==> config.mk <==
export PLATFORM = ihp-sg13g2
export DESIGN_NAME = rmii_rx_fcs_check
export DESIGN_NICKNAME = d
export VERILOG_FILES = /design/src/rtl/eth_pkg.sv /design/src/rtl/rmii_byte_delay.sv /design/src/rtl/rmii_rx_fcs_check.sv
export SDC_FILE = /design/constraint.sdc
export NUM_CORES = 1
export LEC_CHECK = 0
export ABC_AREA = 1
export BUFFER_PORTS_ARGS = -buffer_cell sg13g2_buf_2
export CORE_MARGIN = 20
export CORE_UTILIZATION = 29
export CTS_CLUSTER_SIZE = 5
export DETAILED_ROUTE_END_ITERATION = 10
export GPL_TIMING_DRIVEN = 0
export PLACE_DENSITY = 0.48
export SLEW_MARGIN = 5
export SYNTH_ARGS = -nofsm -noshare
export SYNTH_HDL_FRONTEND = slang
export SYNTH_SLANG_ARGS = --single-unit
export TNS_END_PERCENT = 10
==> constraint.sdc <==
create_clock -name clk -period 1.63 [get_ports clk]
set_clock_uncertainty 0.15 [all_clocks]
set_input_delay 0.0815 -clock clk [delete_from_list [all_inputs] [get_ports clk]]
set_output_delay 0.0815 -clock clk [all_outputs]
set_load 0.05 [all_outputs]
==> src/rtl/eth_pkg.sv <==
// Shared Ethernet receive constants, rx FSM state type and the reflected CRC-32 dibit step.
// Used by rmii_rx_fcs_check and rmii_byte_delay.
package eth_pkg;

  localparam logic [31:0] CRC32_INIT    = 32'hFFFF_FFFF;
  localparam logic [31:0] CRC32_POLY    = 32'hEDB8_8320;
  localparam logic [31:0] CRC32_RESIDUE = 32'hDEBB_20E3;
  localparam logic [1:0]  PRE_DIBIT     = 2'b01;
  localparam logic [1:0]  SFD_DIBIT     = 2'b11;
  localparam int          FCS_BYTES     = 4;

  typedef enum logic [2:0] {
    DROP = 3'd0,
    IDLE = 3'd1,
    PRE  = 3'd2,
    DATA = 3'd3,
    END  = 3'd4
  } rx_state_e;

  // Two serial steps of the reflected CRC; dibit[0] is the earlier bit on the wire.
  function automatic logic [31:0] crc32_step2(input logic [31:0] crc, input logic [1:0] dibit);
    logic [31:0] c;
    c = crc;
    for (int i = 0; i < 2; i++) begin
      c = (c[0] ^ dibit[i]) ? ((c >> 1) ^ CRC32_POLY) : (c >> 1);
    end
    return c;
  endfunction

endpackage

==> src/rtl/rmii_byte_delay.sv <==
// Fixed-depth byte delay line: each push shifts a byte in and, once full, emits the oldest byte
// one cycle later. Flush empties the line so the trailing FCS bytes are never emitted.
module rmii_byte_delay
  import eth_pkg::*;
#(
  parameter int DEPTH = FCS_BYTES
) (
  input  logic       clk,
  input  logic       rst_n,
  input  logic       push,
  input  logic       flush,
  input  logic [7:0] din,
  output logic [7:0] dout,
  output logic       out_valid
);

  localparam int FILL_W = $clog2(DEPTH + 1);
  localparam logic [FILL_W-1:0] FULL_C = FILL_W'(DEPTH);

  logic [DEPTH-1:0][7:0] line;
  logic [FILL_W-1:0]     fill;
  logic                  displace;

  assign displace = push && !flush && (fill == FULL_C);

  always_ff @(posedge clk or negedge rst_n) begin
    if (!rst_n) begin
      line      <= '0;
      fill      <= '0;
      dout      <= 8'h00;
      out_valid <= 1'b0;
    end else begin
      out_valid <= displace;
      if (displace) begin
        dout <= line[DEPTH-1];
      end
      if (flush) begin
        fill <= '0;
      end else if (push) begin
        line <= {line[DEPTH-2:0], din};
        if (fill != FULL_C) begin
          fill <= fill + 1'b1;
        end
      end
    end
  end

endmodule

==> src/rtl/rmii_rx_fcs_check.sv <==
// RMII receive front end: preamble/SFD strip, dibit-to-byte assembly, CRC-32 residue check, FCS strip
// and per-frame status. Optional frame counters stat_good/stat_bad when RMII_RX_STATS_EN is defined.
module rmii_rx_fcs_check
  import eth_pkg::*;
#(
  parameter int PREAMBLE_MIN = 8,
  parameter int MIN_FRAME    = 64,
  parameter int LEN_W        = 11
) (
  input  logic             clk,
  input  logic             rst_n,
  input  logic [1:0]       rxd,
  input  logic             crs_dv,
  output logic [7:0]       m_data,
  output logic             m_valid,
  output logic             rx_done,
  output logic             rx_ok,
  output logic             rx_crc_err,
  output logic             rx_align_err,
  output logic             rx_runt,
  output logic [LEN_W-1:0] rx_len
`ifdef RMII_RX_STATS_EN
  ,
  output logic [31:0]      stat_good,
  output logic [31:0]      stat_bad
`endif
);

  localparam logic [7:0]  PRE_MIN_C   = 8'(PREAMBLE_MIN);
  localparam logic [15:0] MIN_FRAME_C = 16'(MIN_FRAME);

  // Handshake: m_valid is a one-cycle strobe with no back-pressure; m_data is meaningful only while
  // m_valid=1, and the status bits and rx_len only while rx_done=1.

  rx_state_e        rx_state;
  rx_state_e        rx_state_nxt;
  logic [7:0]       pre_cnt;
  logic [1:0]       dib_idx;
  logic [5:0]       asm_sr;
  logic [31:0]      crc;
  logic [15:0]      byte_cnt;
  logic [LEN_W-1:0] len_cnt;
  logic             pre_seen;
  logic             data_dibit;
  logic             frame_end;
  logic             byte_done;
  logic [7:0]       byte_full;
  logic             crc_bad;
  logic             align_bad;
  logic             runt;

  always_ff @(posedge clk or negedge rst_n) begin
    if (!rst_n) begin
      rx_state <= DROP;
    end else begin
      rx_state <= rx_state_nxt;
    end
  end

  always_comb begin
    rx_state_nxt = rx_state;
    unique case (rx_state)
      DROP: if (!crs_dv) rx_state_nxt = IDLE;
      IDLE: if (crs_dv && (rxd == PRE_DIBIT)) rx_state_nxt = PRE;
      PRE: begin
        if (!crs_dv) begin
          rx_state_nxt = IDLE;
        end else if (rxd == PRE_DIBIT) begin
          rx_state_nxt = PRE;
        end else if ((rxd == SFD_DIBIT) && (pre_cnt >= PRE_MIN_C)) begin
          rx_state_nxt = DATA;
        end else begin
          rx_state_nxt = DROP;
        end
      end
      DATA: if (!crs_dv) rx_state_nxt = END;
      END:  rx_state_nxt = IDLE;
      default: rx_state_nxt = DROP;
    endcase
  end

  always_comb begin
    pre_seen   = 1'b0;
    data_dibit = 1'b0;
    frame_end  = 1'b0;
    unique case (rx_state)
      IDLE, PRE: pre_seen = crs_dv && (rxd == PRE_DIBIT);
      DATA:      data_dibit = crs_dv;
      END:       frame_end = 1'b1;
      default: ;
    endcase
  end

  // The fourth dibit is still on rxd when the byte completes, so the byte is formed combinationally.
  assign byte_done = data_dibit && (dib_idx == 2'd3);
  assign byte_full = {rxd, asm_sr};
  assign crc_bad   = (crc != CRC32_RESIDUE);
  assign align_bad = (dib_idx != 2'd0);
  assign runt      = (byte_cnt < MIN_FRAME_C);

  always_ff @(posedge clk or negedge rst_n) begin
    if (!rst_n) begin
      pre_cnt  <= 8'd0;
      dib_idx  <= 2'd0;
      asm_sr   <= 6'd0;
      crc      <= CRC32_INIT;
      byte_cnt <= 16'd0;
      len_cnt  <= '0;
    end else begin
      if (rx_state == IDLE) begin
        pre_cnt <= pre_seen ? 8'd1 : 8'd0;
      end else if (pre_seen && (pre_cnt != 8'hFF)) begin
        pre_cnt <= pre_cnt + 8'd1;
      end
      if (data_dibit) begin
        crc     <= crc32_step2(crc, rxd);
        dib_idx <= dib_idx + 2'd1;
        asm_sr  <= {rxd, asm_sr[5:2]};
        if (byte_done && (byte_cnt != 16'hFFFF)) begin
          byte_cnt <= byte_cnt + 16'd1;
        end
      end
      if (m_valid && (len_cnt != {LEN_W{1'b1}})) begin
        len_cnt <= len_cnt + 1'b1;
      end
      if (frame_end) begin
        dib_idx  <= 2'd0;
        asm_sr   <= 6'd0;
        crc      <= CRC32_INIT;
        byte_cnt <= 16'd0;
        len_cnt  <= '0;
      end
    end
  end

  rmii_byte_delay #(
    .DEPTH (FCS_BYTES)
  ) u_byte_delay (
    .clk       (clk),
    .rst_n     (rst_n),
    .push      (byte_done),
    .flush     (frame_end),
    .din       (byte_full),
    .dout      (m_data),
    .out_valid (m_valid)
  );

  // Status is registered out of END, which keeps rx_done two cycles behind the last payload byte.
  always_ff @(posedge clk or negedge rst_n) begin
    if (!rst_n) begin
      rx_done      <= 1'b0;
      rx_ok        <= 1'b0;
      rx_crc_err   <= 1'b0;
      rx_align_err <= 1'b0;
      rx_runt      <= 1'b0;
      rx_len       <= '0;
    end else begin
      rx_done      <= frame_end;
      rx_ok        <= frame_end && !(crc_bad || align_bad || runt);
      rx_crc_err   <= frame_end && crc_bad;
      rx_align_err <= frame_end && align_bad;
      rx_runt      <= frame_end && runt;
      rx_len       <= frame_end ? len_cnt : '0;
    end
  end

`ifdef RMII_RX_STATS_EN
  always_ff @(posedge clk or negedge rst_n) begin
    if (!rst_n) begin
      stat_good <= 32'd0;
      stat_bad  <= 32'd0;
    end else if (rx_done) begin
      if (rx_ok) begin
        stat_good <= stat_good + 32'd1;
      end else begin
        stat_bad <= stat_bad + 32'd1;
      end
    end
  end
`endif

endmodule

==> metrics, run 1 <==
count of pins over their slew limit 0; endpoint kind of the worst setup timing path flip-flop; power density of the placed cells approximately 850 nW/µm²; result of the run finished with violations; top post-synthesis cells by area dfrbpq_1 61%, nand2_1 7.1%, o21ai_1 5.1%; number of instances in the synthesized netlist roughly 640; final cycle utilization of the critical path 109.6%; post-CTS clock slew at the launch and capture registers of the worst setup and hold paths 0.03 ns; count of pins on the block boundary 30; antenna violations before repair 0; first-pass GRT wire length ~32000 µm; number of max-fanout violations in the final report 1; simple-gate portion of the synthesized area between 20% and 30%; drc violations 0; type of the worst min-delay path flip-flop to flip-flop; achievable frequency 559.9 MHz; CP max FO 3; final setup TNS -1.510 ns; synthesized-area fraction occupied by ao, oa, aoi and oai cells approximately 7.9%; count of state elements after synthesis 138; Commonest cells post-synth 138 x dfrbpq_1, 108 x nand2_1, 88 x inv_1; share of synthesized area occupied by flip-flops and latches between 60% and 70%; category of the worst setup path launch point flip-flop; required time worst endpoint between 1.5 and 2 ns; Final Worst Setup Slack -0.1561 ns; violations in the final reports fanout limit, setup timing; count of inserted tapcells 0; placeable core region ~37000 µm²; fraction of final layout cells sized beyond drive strength 1 between 15 and 20%; leakage power total 1512 nW; die outline width 234.9 µm; cell taking the most area after synthesis dfrbpq_1; most used flip-flop cell after synthesis dfrbpq_1; final setup violation count 24; number of rows in the core area 50; number of buffers added on ports 29; worst hold slack roughly 0.14 ns; deepest level of the CTS H-tree 5; proportion of netlist area held by the largest area contributor between 60 and 70%; detailed-route wire length about 20000 µm; vertical die dimension 234.9 µm; category of the most critical setup path flip-flop to flip-flop; multiplexer share of the synthesized area under 10%; overflow left after global routing 0; Detailed Routing Iterations Pass 1 4; clk root buf buf_8; count leader, synth dfrbpq_1; Via-to-Cell Ratio a little under 6; total die area between 50000 and 60000 µm²; count of synthesis-stage warnings from yosys 1; Tot GR Track Use 4.984%; detailed router's first-iteration violation count approximately 180; number of clock sinks seen by CTS between 100 and 150; final RePlAce weighted congestion 0.4539; net count after synthesis about 650; Final Net Count roughly 830; number of buffers on the longest clock path 3; area of the mapped netlist roughly 11000 µm²; average footprint of a synthesized cell between 15 and 20 µm²; dominant combinational cell family by area after synthesis simple AND/OR/NAND/NOR gates; largest net degree at the start of global routing 17; clock tree from TritonCTS done; Vias about 4900; number of global-route vias before repair ~5000; unrepaired setup endpoints after global routing true; relative slew slack 85.38%; Worst Max-Slew Pin Slew about 0.37 ns; Initial Utilization approximately 30%; Inserted Diodes 0; post-synthesis share of cell area spent on xor and xnor gates 0.9223%; drt wl/cell about 25 µm; clock latency at the later pin of the worst-skew pair 0.37 ns; layout overhead on the synthesized area 26.56%; count of distinct cell types in the synthesized netlist 25; maximum VDD drop ~0.014 V; HPWL reported at the end of detailed placement around 14000 µm; arrival time at the worst endpoint between 1.5 and 2 ns; number of hold violations in the final report 0; Tmin final roughly 1.8 ns; clock buffers created by TritonCTS 49; Final ANT Viol Nets 0; number of violations of the max-capacitance limit 0
==> path summary, 6_finish.rpt <==
check | from | end | slack (ns) | depth (start not counted)
max | byte_cnt[0] | byte_cnt[3] | -0.16 | 20
min | crc[19] | crc[19] | 0.14 | 2
max reg2reg | byte_cnt[0] | byte_cnt[3] | -0.16 | 20
min reg2reg | crc[19] | crc[19] | 0.14 | 2
max in group asynchronous | rst_n | crc[18] | 0.27 | 6
min in group asynchronous | rst_n | u_byte_delay.line[27] | 0.31 | 3
==> layer usage <==
layer,global-route usage (%),wire (µm)
Metal2,12.70,11590
Metal3,7.772,8682
Metal4,0,334
Metal5,0,0
==> stage by stage <==
stage	setup WS, ns	cells	utilization, %	power (W)	instance area [µm²]
floorplan	-0.04475	644	-	0.007127	11020
global placement	-0.5581	673	30.70	0.007525	11280
detailed placement	-0.5555	719	31.61	0.007620	11610
CTS	-0.1668	799	36.84	0.01185	13540
global route	-0.2605	835	37.95	0.01241	13940
finish	-0.1561	835	37.95	0.01190	13940
==> worst max-delay path: stages, from the launching register on <==
cell      delay, ns
dfrbpq_2       0.18
nand2_2        0.07
buf_1          0.07
buf_1          0.06
buf_1          0.07
buf_1          0.06
buf_1          0.06
buf_1          0.07
buf_1          0.07
buf_1          0.07
buf_1          0.07
buf_1          0.07
buf_1          0.07
buf_1          0.07
buf_1          0.06
buf_1          0.10
nor2_1         0.07
nor2_1         0.04
nor2_1         0.06
nand2_1        0.06
nand2_1        0.04
==> layout make-up <==
| class | count | area, µm² |
|---|---|---|
| fillers | 2310 | 22800 |
| clock buffers | 49 | 1504 |
| repair buffers | 132 | 1254 |
| flip-flops and latches | 138 | 6770 |
| multi-input cells | 393 | 3634 |
| plain buffers | 25 | 232.2 |
| inverters | 88 | 495.3 |
| clock inverters | 10 | 54.43 |
==> layout by cell type (no fill, tap or decap), types with 4 or more instances in the layout <==
| master | instances |
|---|---|
| buf_4 | 10 |
| buf_1 | 92 |
| dfrbpq_1 | 133 |
| nor3_2 | 4 |
| buf_2 | 44 |
| nor2_2 | 5 |
| nand2_1 | 99 |
| o21ai_1 | 62 |
| a221oi_1 | 4 |
| xor2_1 | 4 |
| nor3_1 | 18 |
| buf_16 | 18 |
| mux2_1 | 16 |
| dlygate4sd3_1 | 4 |
| nand2b_1 | 10 |
| inv_2 | 6 |
| buf_8 | 38 |
| nor2_1 | 53 |
| nor2b_1 | 11 |
| nand2_2 | 11 |
| dfrbpq_2 | 5 |
| a21oi_1 | 22 |
| nand3_1 | 36 |
| inv_1 | 91 |
| nor4_1 | 8 |
| nand4_1 | 18 |
==> cells by family (layout without fill, tap and decap cells) <==
kind of cell,count (synthesis),in the layout
AOI/OAI and AO/OA,93,93
DFF,138,138
xor gates and xnor gates,7,7
muxes,16,16
and+or+nand+nor,277,277
buffers and inverters,113,304
==> power breakdown <==
| part | total (W) | switching (W) | internal (W) |
|---|---|---|---|
| Clock | 0.00414 | 0.00121 | 0.00292 |
| Sequential | 0.00617 | 0.000297 | 0.00587 |
| Combinational | 0.00159 | 0.000956 | 0.000636 |
==> flip-flops by register name, summed over array words and instances, names as in the netlist <==
signal / flops
crc: 32
u_byte_delay.line: 32
byte_cnt: 16
len_cnt: 11
rx_len: 11
pre_cnt: 8
u_byte_delay.dout: 8
asm_sr: 6
rx_state: 3
u_byte_delay.fill: 3
dib_idx: 2
rx_align_err: 1
rx_crc_err: 1
rx_done: 1
rx_ok: 1
rx_runt: 1
u_byte_delay.out_valid: 1
==> timing repair <==
action,in CTS,in global routing
hold endpoints to repair,18,0
pin swaps,8,10
setup buffers,18,38
setup endpoints to repair,87,82
resized for setup,41,35
hold buffers,4,0
Note: power is estimated with default switching activity, not from simulation.
==> inputs of run 2 (changes only) <==
--- a/config.mk
+++ b/config.mk
@@ -12,6 +12,7 @@
 export CTS_CLUSTER_SIZE = 5
 export DETAILED_ROUTE_END_ITERATION = 10
 export GPL_TIMING_DRIVEN = 0
+export MAX_ROUTING_LAYER = Metal4
 export PLACE_DENSITY = 0.48
 export SLEW_MARGIN = 5
 export SYNTH_ARGS = -nofsm -noshare
==> run 2 against run 1 <==
The run still ends with fanout limit, setup timing unresolved. Setup slack improved by 0.054 ns. Critical path type unchanged. First-iteration DRC count decreased by 18%. Die area unchanged. Combinational power decreased by 6%. Global-route usage increased by 1.9 points.
==> metrics, run 2 (synthesized netlist as in run 1, its figures left out) <==
result of the run finished with violations; violations in the final reports fanout limit, setup timing; deepest level of the CTS H-tree 5; unrepaired setup endpoints after global routing true; arrival time at the worst endpoint 1.83 ns; clock tree from TritonCTS done; post-layout total power ~0.012 W; count of pins on the block boundary 30; Metal4 WL 197 µm; overflow left after global routing 0; leading cell types in the layout, fill and taps excluded 132 x dfrbpq_1, 99 x nand2_1, 92 x inv_1, 79 x buf_1, 62 x o21ai_1; cell family with most CP delay buffers and inverters; category of the most critical setup path flip-flop to flip-flop; clock buffers created by TritonCTS just under 50; relative slew slack 85.49%; clock latency at the later pin of the worst-skew pair 0.37 ns; core utilization of the finished layout a little under two fifths; largest net degree at the start of global routing 17; first-pass GRT wire length around 32000 µm; final RePlAce weighted congestion between 0.5 and 0.6; drc violations 0; number of buffers on the longest clock path 3; Worst Max-Slew Pin Slew between 0.3 and 0.4 ns; CP max FO 3; Final ANT Viol Nets 0; drt wl/cell ~25 µm; Final Net Count 818; maximum VDD drop 0.01406 V; worst stage delay on the critical path ~0.19 ns; worst hold slack between 0.1 and 0.15 ns; category of the worst setup path launch point flip-flop; total die area around 55000 µm²; cell type of the slowest stage on the worst timing path dfrbpq_2; detailed router's first-iteration violation count 150; number of buffers and inverters on the critical path 14; crit path cell chain nand2_2, buf_1, buf_1, buf_1, buf_1, buf_1, buf_1, buf_1, buf_1, buf_1, buf_1, buf_1, buf_1, buf_1, buf_1, nor2_1, nor2_1, nor2_1, nand2_1, nand2_1; fraction of final layout cells sized beyond drive strength 1 roughly 18%; number of global-route vias before repair about 5000; Metal3 WL post-DR about 8600 µm; Via-to-Cell Ratio slightly below 6; Register-to-Register Setup Slack -0.10 ns; Final Worst Setup Slack -0.1024 ns; count of placed standard cells including taps ~720; Detailed Routing Iterations Pass 1 4; number of violations of the max-capacitance limit 0; Tmin final approximately 1.7 ns; Sequential cell area just under 7000 µm²; most common cell after layout, fill and taps aside dfrbpq_1; length of routed wiring on Metal2 about 11000 µm; type of the worst min-delay path flip-flop to flip-flop; Initial Utilization 29.99%; leakage power total 1517 nW; antenna violations before repair 0; achievable frequency a little under 600 MHz; Finished Layout Cells 821; final cycle utilization of the critical path 106.3%; Inserted Diodes 0; number of buffers added on ports 29; number of hold violations in the final report 0; number of clock sinks seen by CTS 138; final setup violation count 19; vertical die dimension 234.9 µm; critical path's most frequent cell buf_1; count of pins over their slew limit 0; clk root buf buf_8; layout overhead on the synthesized area 25.58%; placeable core region around 37000 µm²; die outline width 234.9 µm; count of inserted tapcells 0; Vias 4800; required time worst endpoint between 1.5 and 2 ns; HPWL reported at the end of detailed placement approximately 14000 µm; number of rows in the core area 50; post-CTS clock slew at the launch and capture registers of the worst setup and hold paths roughly 0.02 ns; area of the multi-input gates about 3600 µm²; power density of the placed cells between 800 and 900 nW/µm²; final-layout fill cell count roughly 2300; Tot GR Track Use 6.907%; registers with the most flip-flops crc (32), u_byte_delay.line (32), byte_cnt (16); number of max-fanout violations in the final report 1; endpoint kind of the worst setup timing path flip-flop; detailed-route wire length just over 20000 µm
run 2: worst reg2reg max path, stage delays in order (launching register included):
cell      delay (ns)
dfrbpq_2        0.19
nand2_2         0.07
buf_1           0.07
buf_1           0.06
buf_1           0.07
buf_1           0.06
buf_1           0.06
buf_1           0.07
buf_1           0.06
buf_1           0.07
buf_1           0.07
buf_1           0.06
buf_1           0.06
buf_1           0.06
buf_1           0.06
buf_1           0.09
nor2_1          0.07
nor2_1          0.04
nor2_1          0.06
nand2_1         0.07
nand2_1         0.04
run 2: cell type report:
type	count	area share, %
Clock buffer	49	10.87
Clock inverter	10	0.3934
Multi-Input combinational cell	393	26.27
Sequential cell	138	48.94
Timing Repair Buffer	118	8.275
Inverter	88	3.567
Buffer	25	1.679
run 2: power breakdown:
part           internal [W]  switching, W
combinational      0.000586      0.000917
clock               0.00292       0.00122
sequential          0.00587      0.000299
run 2: timing repair:
item,in CTS,in global routing
gates cloned,0,0
endpoints found under the setup margin,87,82
hold buffers,4,0
setup buffers,18,24
gates resized for setup,41,33
endpoints found under the hold margin,18,0
pin swaps,8,7
run 2: final timing paths:
check / from / to / depth (start not counted)
max: byte_cnt[1] / byte_cnt[3] / 20
min: u_byte_delay.line[3] / u_byte_delay.line[11] / 2
max reg2reg: byte_cnt[1] / byte_cnt[3] / 20
min reg2reg: u_byte_delay.line[3] / u_byte_delay.line[11] / 2
max in group asynchronous: rst_n / crc[19] / 6
min in group asynchronous: rst_n / u_byte_delay.line[27] / 3
run 2: through the flow:
step / instance area (µm²) / worst slack, ns / TNS, ns
CTS: 13540 / -0.1668 / -2.495
global placement: 11280 / -0.5581 / -82.40
detailed placement: 11610 / -0.5555 / -19.10
global route: 13830 / -0.2461 / -5.980
finish: 13830 / -0.1024 / -1.052
floorplan: 11020 / -0.04475 / -0.4338
run 2: per-layer routing:
layer	global-route usage [%]	up-vias	part of all wire, %
Metal4	0	0	0.97
Metal1	-	2570	-
Metal5	-	-	0
Metal2	12.70	2166	56
Metal3	7.778	64	43
==> inputs of run 3 (changes only) <==
--- a/config.mk
+++ b/config.mk
@@ -6,7 +6,7 @@
 export NUM_CORES = 1
 export LEC_CHECK = 0
 export ABC_AREA = 1
-export BUFFER_PORTS_ARGS = -buffer_cell sg13g2_buf_2
+export BUFFER_PORTS_ARGS = -buffer_cell sg13g2_buf_4
 export CORE_MARGIN = 20
 export CORE_UTILIZATION = 29
 export CTS_CLUSTER_SIZE = 5
==> run 3 against run 2 <==
The flow still finishes with violations (fanout limit, setup timing). Final cell count shrank 0.49%. First-iteration DRC count shrank 20%. Routed wire length grew 0.39%. Global-route usage grew 0.22 points. Sequential share of layout area shrank 0.38 points. Setup slack gained 0.015 ns. Critical path depth shrank 6. Sequential power is essentially flat. Via count shrank 0.63%. Non-clock buffer count shrank 4. Critical path type unchanged. Critical endpoint is now byte_cnt[8]. Highest routed layer unchanged.
==> metrics, run 3 (synthesized netlist as in run 1, its figures left out) <==
result of the run finished with violations; violations in the final reports fanout limit, setup timing; Final Worst Setup Slack -0.08762 ns; count of inserted tapcells 0; clock buffers created by TritonCTS a little under 50; number of buffers added on ports 29; clk root buf buf_8; unrepaired setup endpoints after global routing true; Metal3 WL post-DR 8772 µm; drc violations 0; Via-to-Cell Ratio slightly below 6; placeable core region 36740 µm²; count of pins on the block boundary 30; Combinational Power Share roughly an eighth; number of buffers on the longest clock path 3; vertical die dimension 234.9 µm; Cell Int Power 0.009391 W; Final Net Count between 800 and 900; type of the worst min-delay path flip-flop to flip-flop; cell type of the slowest stage on the worst timing path dfrbpq_2; number of clock sinks seen by CTS 138; clock latency at the later pin of the worst-skew pair 0.37 ns; Vias 4770; power density of the placed cells roughly 850 nW/µm²; leakage power total between 1500 and 2000 nW; final setup TNS -1.149 ns; endpoint of the most critical register-to-register path byte_cnt[8]; category of the most critical setup path flip-flop to flip-flop; Inserted Diodes 0; area of placed instances 11770 µm²; number of violations of the max-capacitance limit 0; first-pass GRT wire length ~33000 µm; count of pins over their slew limit 0; Metal4 WL about 360 µm; reg2reg path depth 14; Initial Utilization 29.99%; Register-to-Register Setup Slack -0.09 ns; Worst Max-Slew Pin Slew 0.3498 ns; length of routed wiring on Metal2 11170 µm; fraction of final layout cells sized beyond drive strength 1 roughly 18%; final RePlAce weighted congestion 0.5553; number of max-fanout violations in the final report 1; arrival time at the worst endpoint between 1.5 and 2 ns; summed area of non-filler cells in the final layout between 10000 and 15000 µm²; Detailed Routing Iterations Pass 1 4; min-delay src u_byte_delay.line[15]; post-CTS clock slew at the launch and capture registers of the worst setup and hold paths around 0.03 ns; die outline width roughly 230 µm; worst stage delay on the critical path ~0.18 ns; relative slew slack 86.05%; post-layout total power 0.01182 W; achievable frequency around 580 MHz; CP max FO 3; category of the worst setup path launch point flip-flop; final setup violation count 18; portion of total power attributed to the clock network 34.9%; crit path cell chain nand2_2, nor3_2, nand4_1, buf_2, nor3_2, nand4_1, nor3_2, nand3_1, buf_4, buf_8, buf_8, nand2_2, nand2_2, a21oi_1; number of global-route vias before repair 5099; total die area 55180 µm²; overflow left after global routing 0; clock tree from TritonCTS done; maximum VDD drop about 0.011 V; layout overhead on the synthesized area 26.58%; Psw 0.002432 W; number of rows in the core area 50; deepest level of the CTS H-tree 5; detailed-route wire length just over 20000 µm; number of hold violations in the final report 0; net switching fraction of the power just over 20%; most common cell after layout, fill and taps aside dfrbpq_1; leading cell types in the layout, fill and taps excluded 131 x dfrbpq_1, 100 x nand2_1, 89 x inv_1, 79 x buf_1, 62 x o21ai_1; number of cells traversed by the worst hold path 2; final cycle utilization of the critical path 105.4%; registers with the most flip-flops crc (32), u_byte_delay.line (32), byte_cnt (16); antenna violations before repair 0; Tot GR Track Use 7.130%; HPWL reported at the end of detailed placement 14400 µm; required time worst endpoint 1.72 ns; largest net degree at the start of global routing 17; Tmin final ~1.7 ns; endpoint kind of the worst setup timing path flip-flop; endpoint of the worst hold-timing path u_byte_delay.line[23]; worst flop-to-flop path startpoint byte_cnt[0]; sequential group share of total power a little over half; Final ANT Viol Nets 0; detailed router's first-iteration violation count 120; drt wl/cell around 25 µm
run 3: cell types whose count changed in the layout (fill, tap and decap cells not counted), moves of 2 or more:
cell	change
nor2b_2	+2
inv_2	+2
nor2b_1	-2
buf_4	+30
inv_1	-3
buf_2	-33
run 3: layout make-up:
class                      count  area (µm²)
inverter                      88       502.6
timing repair buffer         114        1237
multi-input combinational    393        3643
buffer                        25       230.4
sequential                   138        6773
clock buffer                  49        1504
clock inverter                10       54.43
fill                        2275       22800
run 3: worst max-delay path: cells and delay by family (launching register included):
kind | cells | cell delay (ns)
AND/OR/NAND/NOR | 9 | 0.81
buffers and inverters | 4 | 0.35
flip-flops | 1 | 0.18
AO/OA/AOI/OAI | 1 | 0.08
run 3: metrics by stage:
step	setup slack (ns)	hold WS [ns]	util, %	cells
after global routing	-0.2644	0.1474	37.96	817
after CTS	-0.2117	0.1343	37.52	812
final	-0.08762	0.1355	37.96	817
after global placement	-0.3130	0.1227	31.13	673
after floorplan	-0.04475	0.02851	-	644
after detailed placement	-0.5375	0.1299	32.04	719
run 3: layer usage:
layer   vias up  part of all wire, %  global-route usage, %
Metal1     2564                    -                      -
Metal2     2145                   55                  12.85
Metal3       61                   43                  8.176
Metal4        0                  1.7                0.07156
Metal5        -                    0                      -
run 3: worst max path at each step:
stage / to / slack, ns / startpoint
2_1_floorplan: byte_cnt[11] / -0.04 / byte_cnt[0]
3_5_place_dp: byte_cnt[14] / -0.54 / byte_cnt[1]
6_report: byte_cnt[8] / -0.09 / byte_cnt[0]
3_3_place_gp: byte_cnt[14] / -0.31 / byte_cnt[0]
5_1_grt: byte_cnt[9] / -0.26 / byte_cnt[0]
4_1_cts: byte_cnt[14] / -0.21 / byte_cnt[1]
run 3: what timing repair did:
action,in CTS,in global routing
setup endpoints to repair,92,72
endpoints found under the hold margin,16,0
setup buffers,30,9
resized for setup,41,32
hold buffers,4,0
pin swaps,10,13
run 3: power by group through the flow:
stage	registers, W	logic, W	clock network, W
finish	0.00617	0.00152	0.00413
global route	0.00623	0.00174	0.00436
CTS	0.00617	0.00151	0.00420
detailed placement	0.00620	0.00142	0
global placement	0.00619	0.00133	0
floorplan	0.00614	0.000983	0
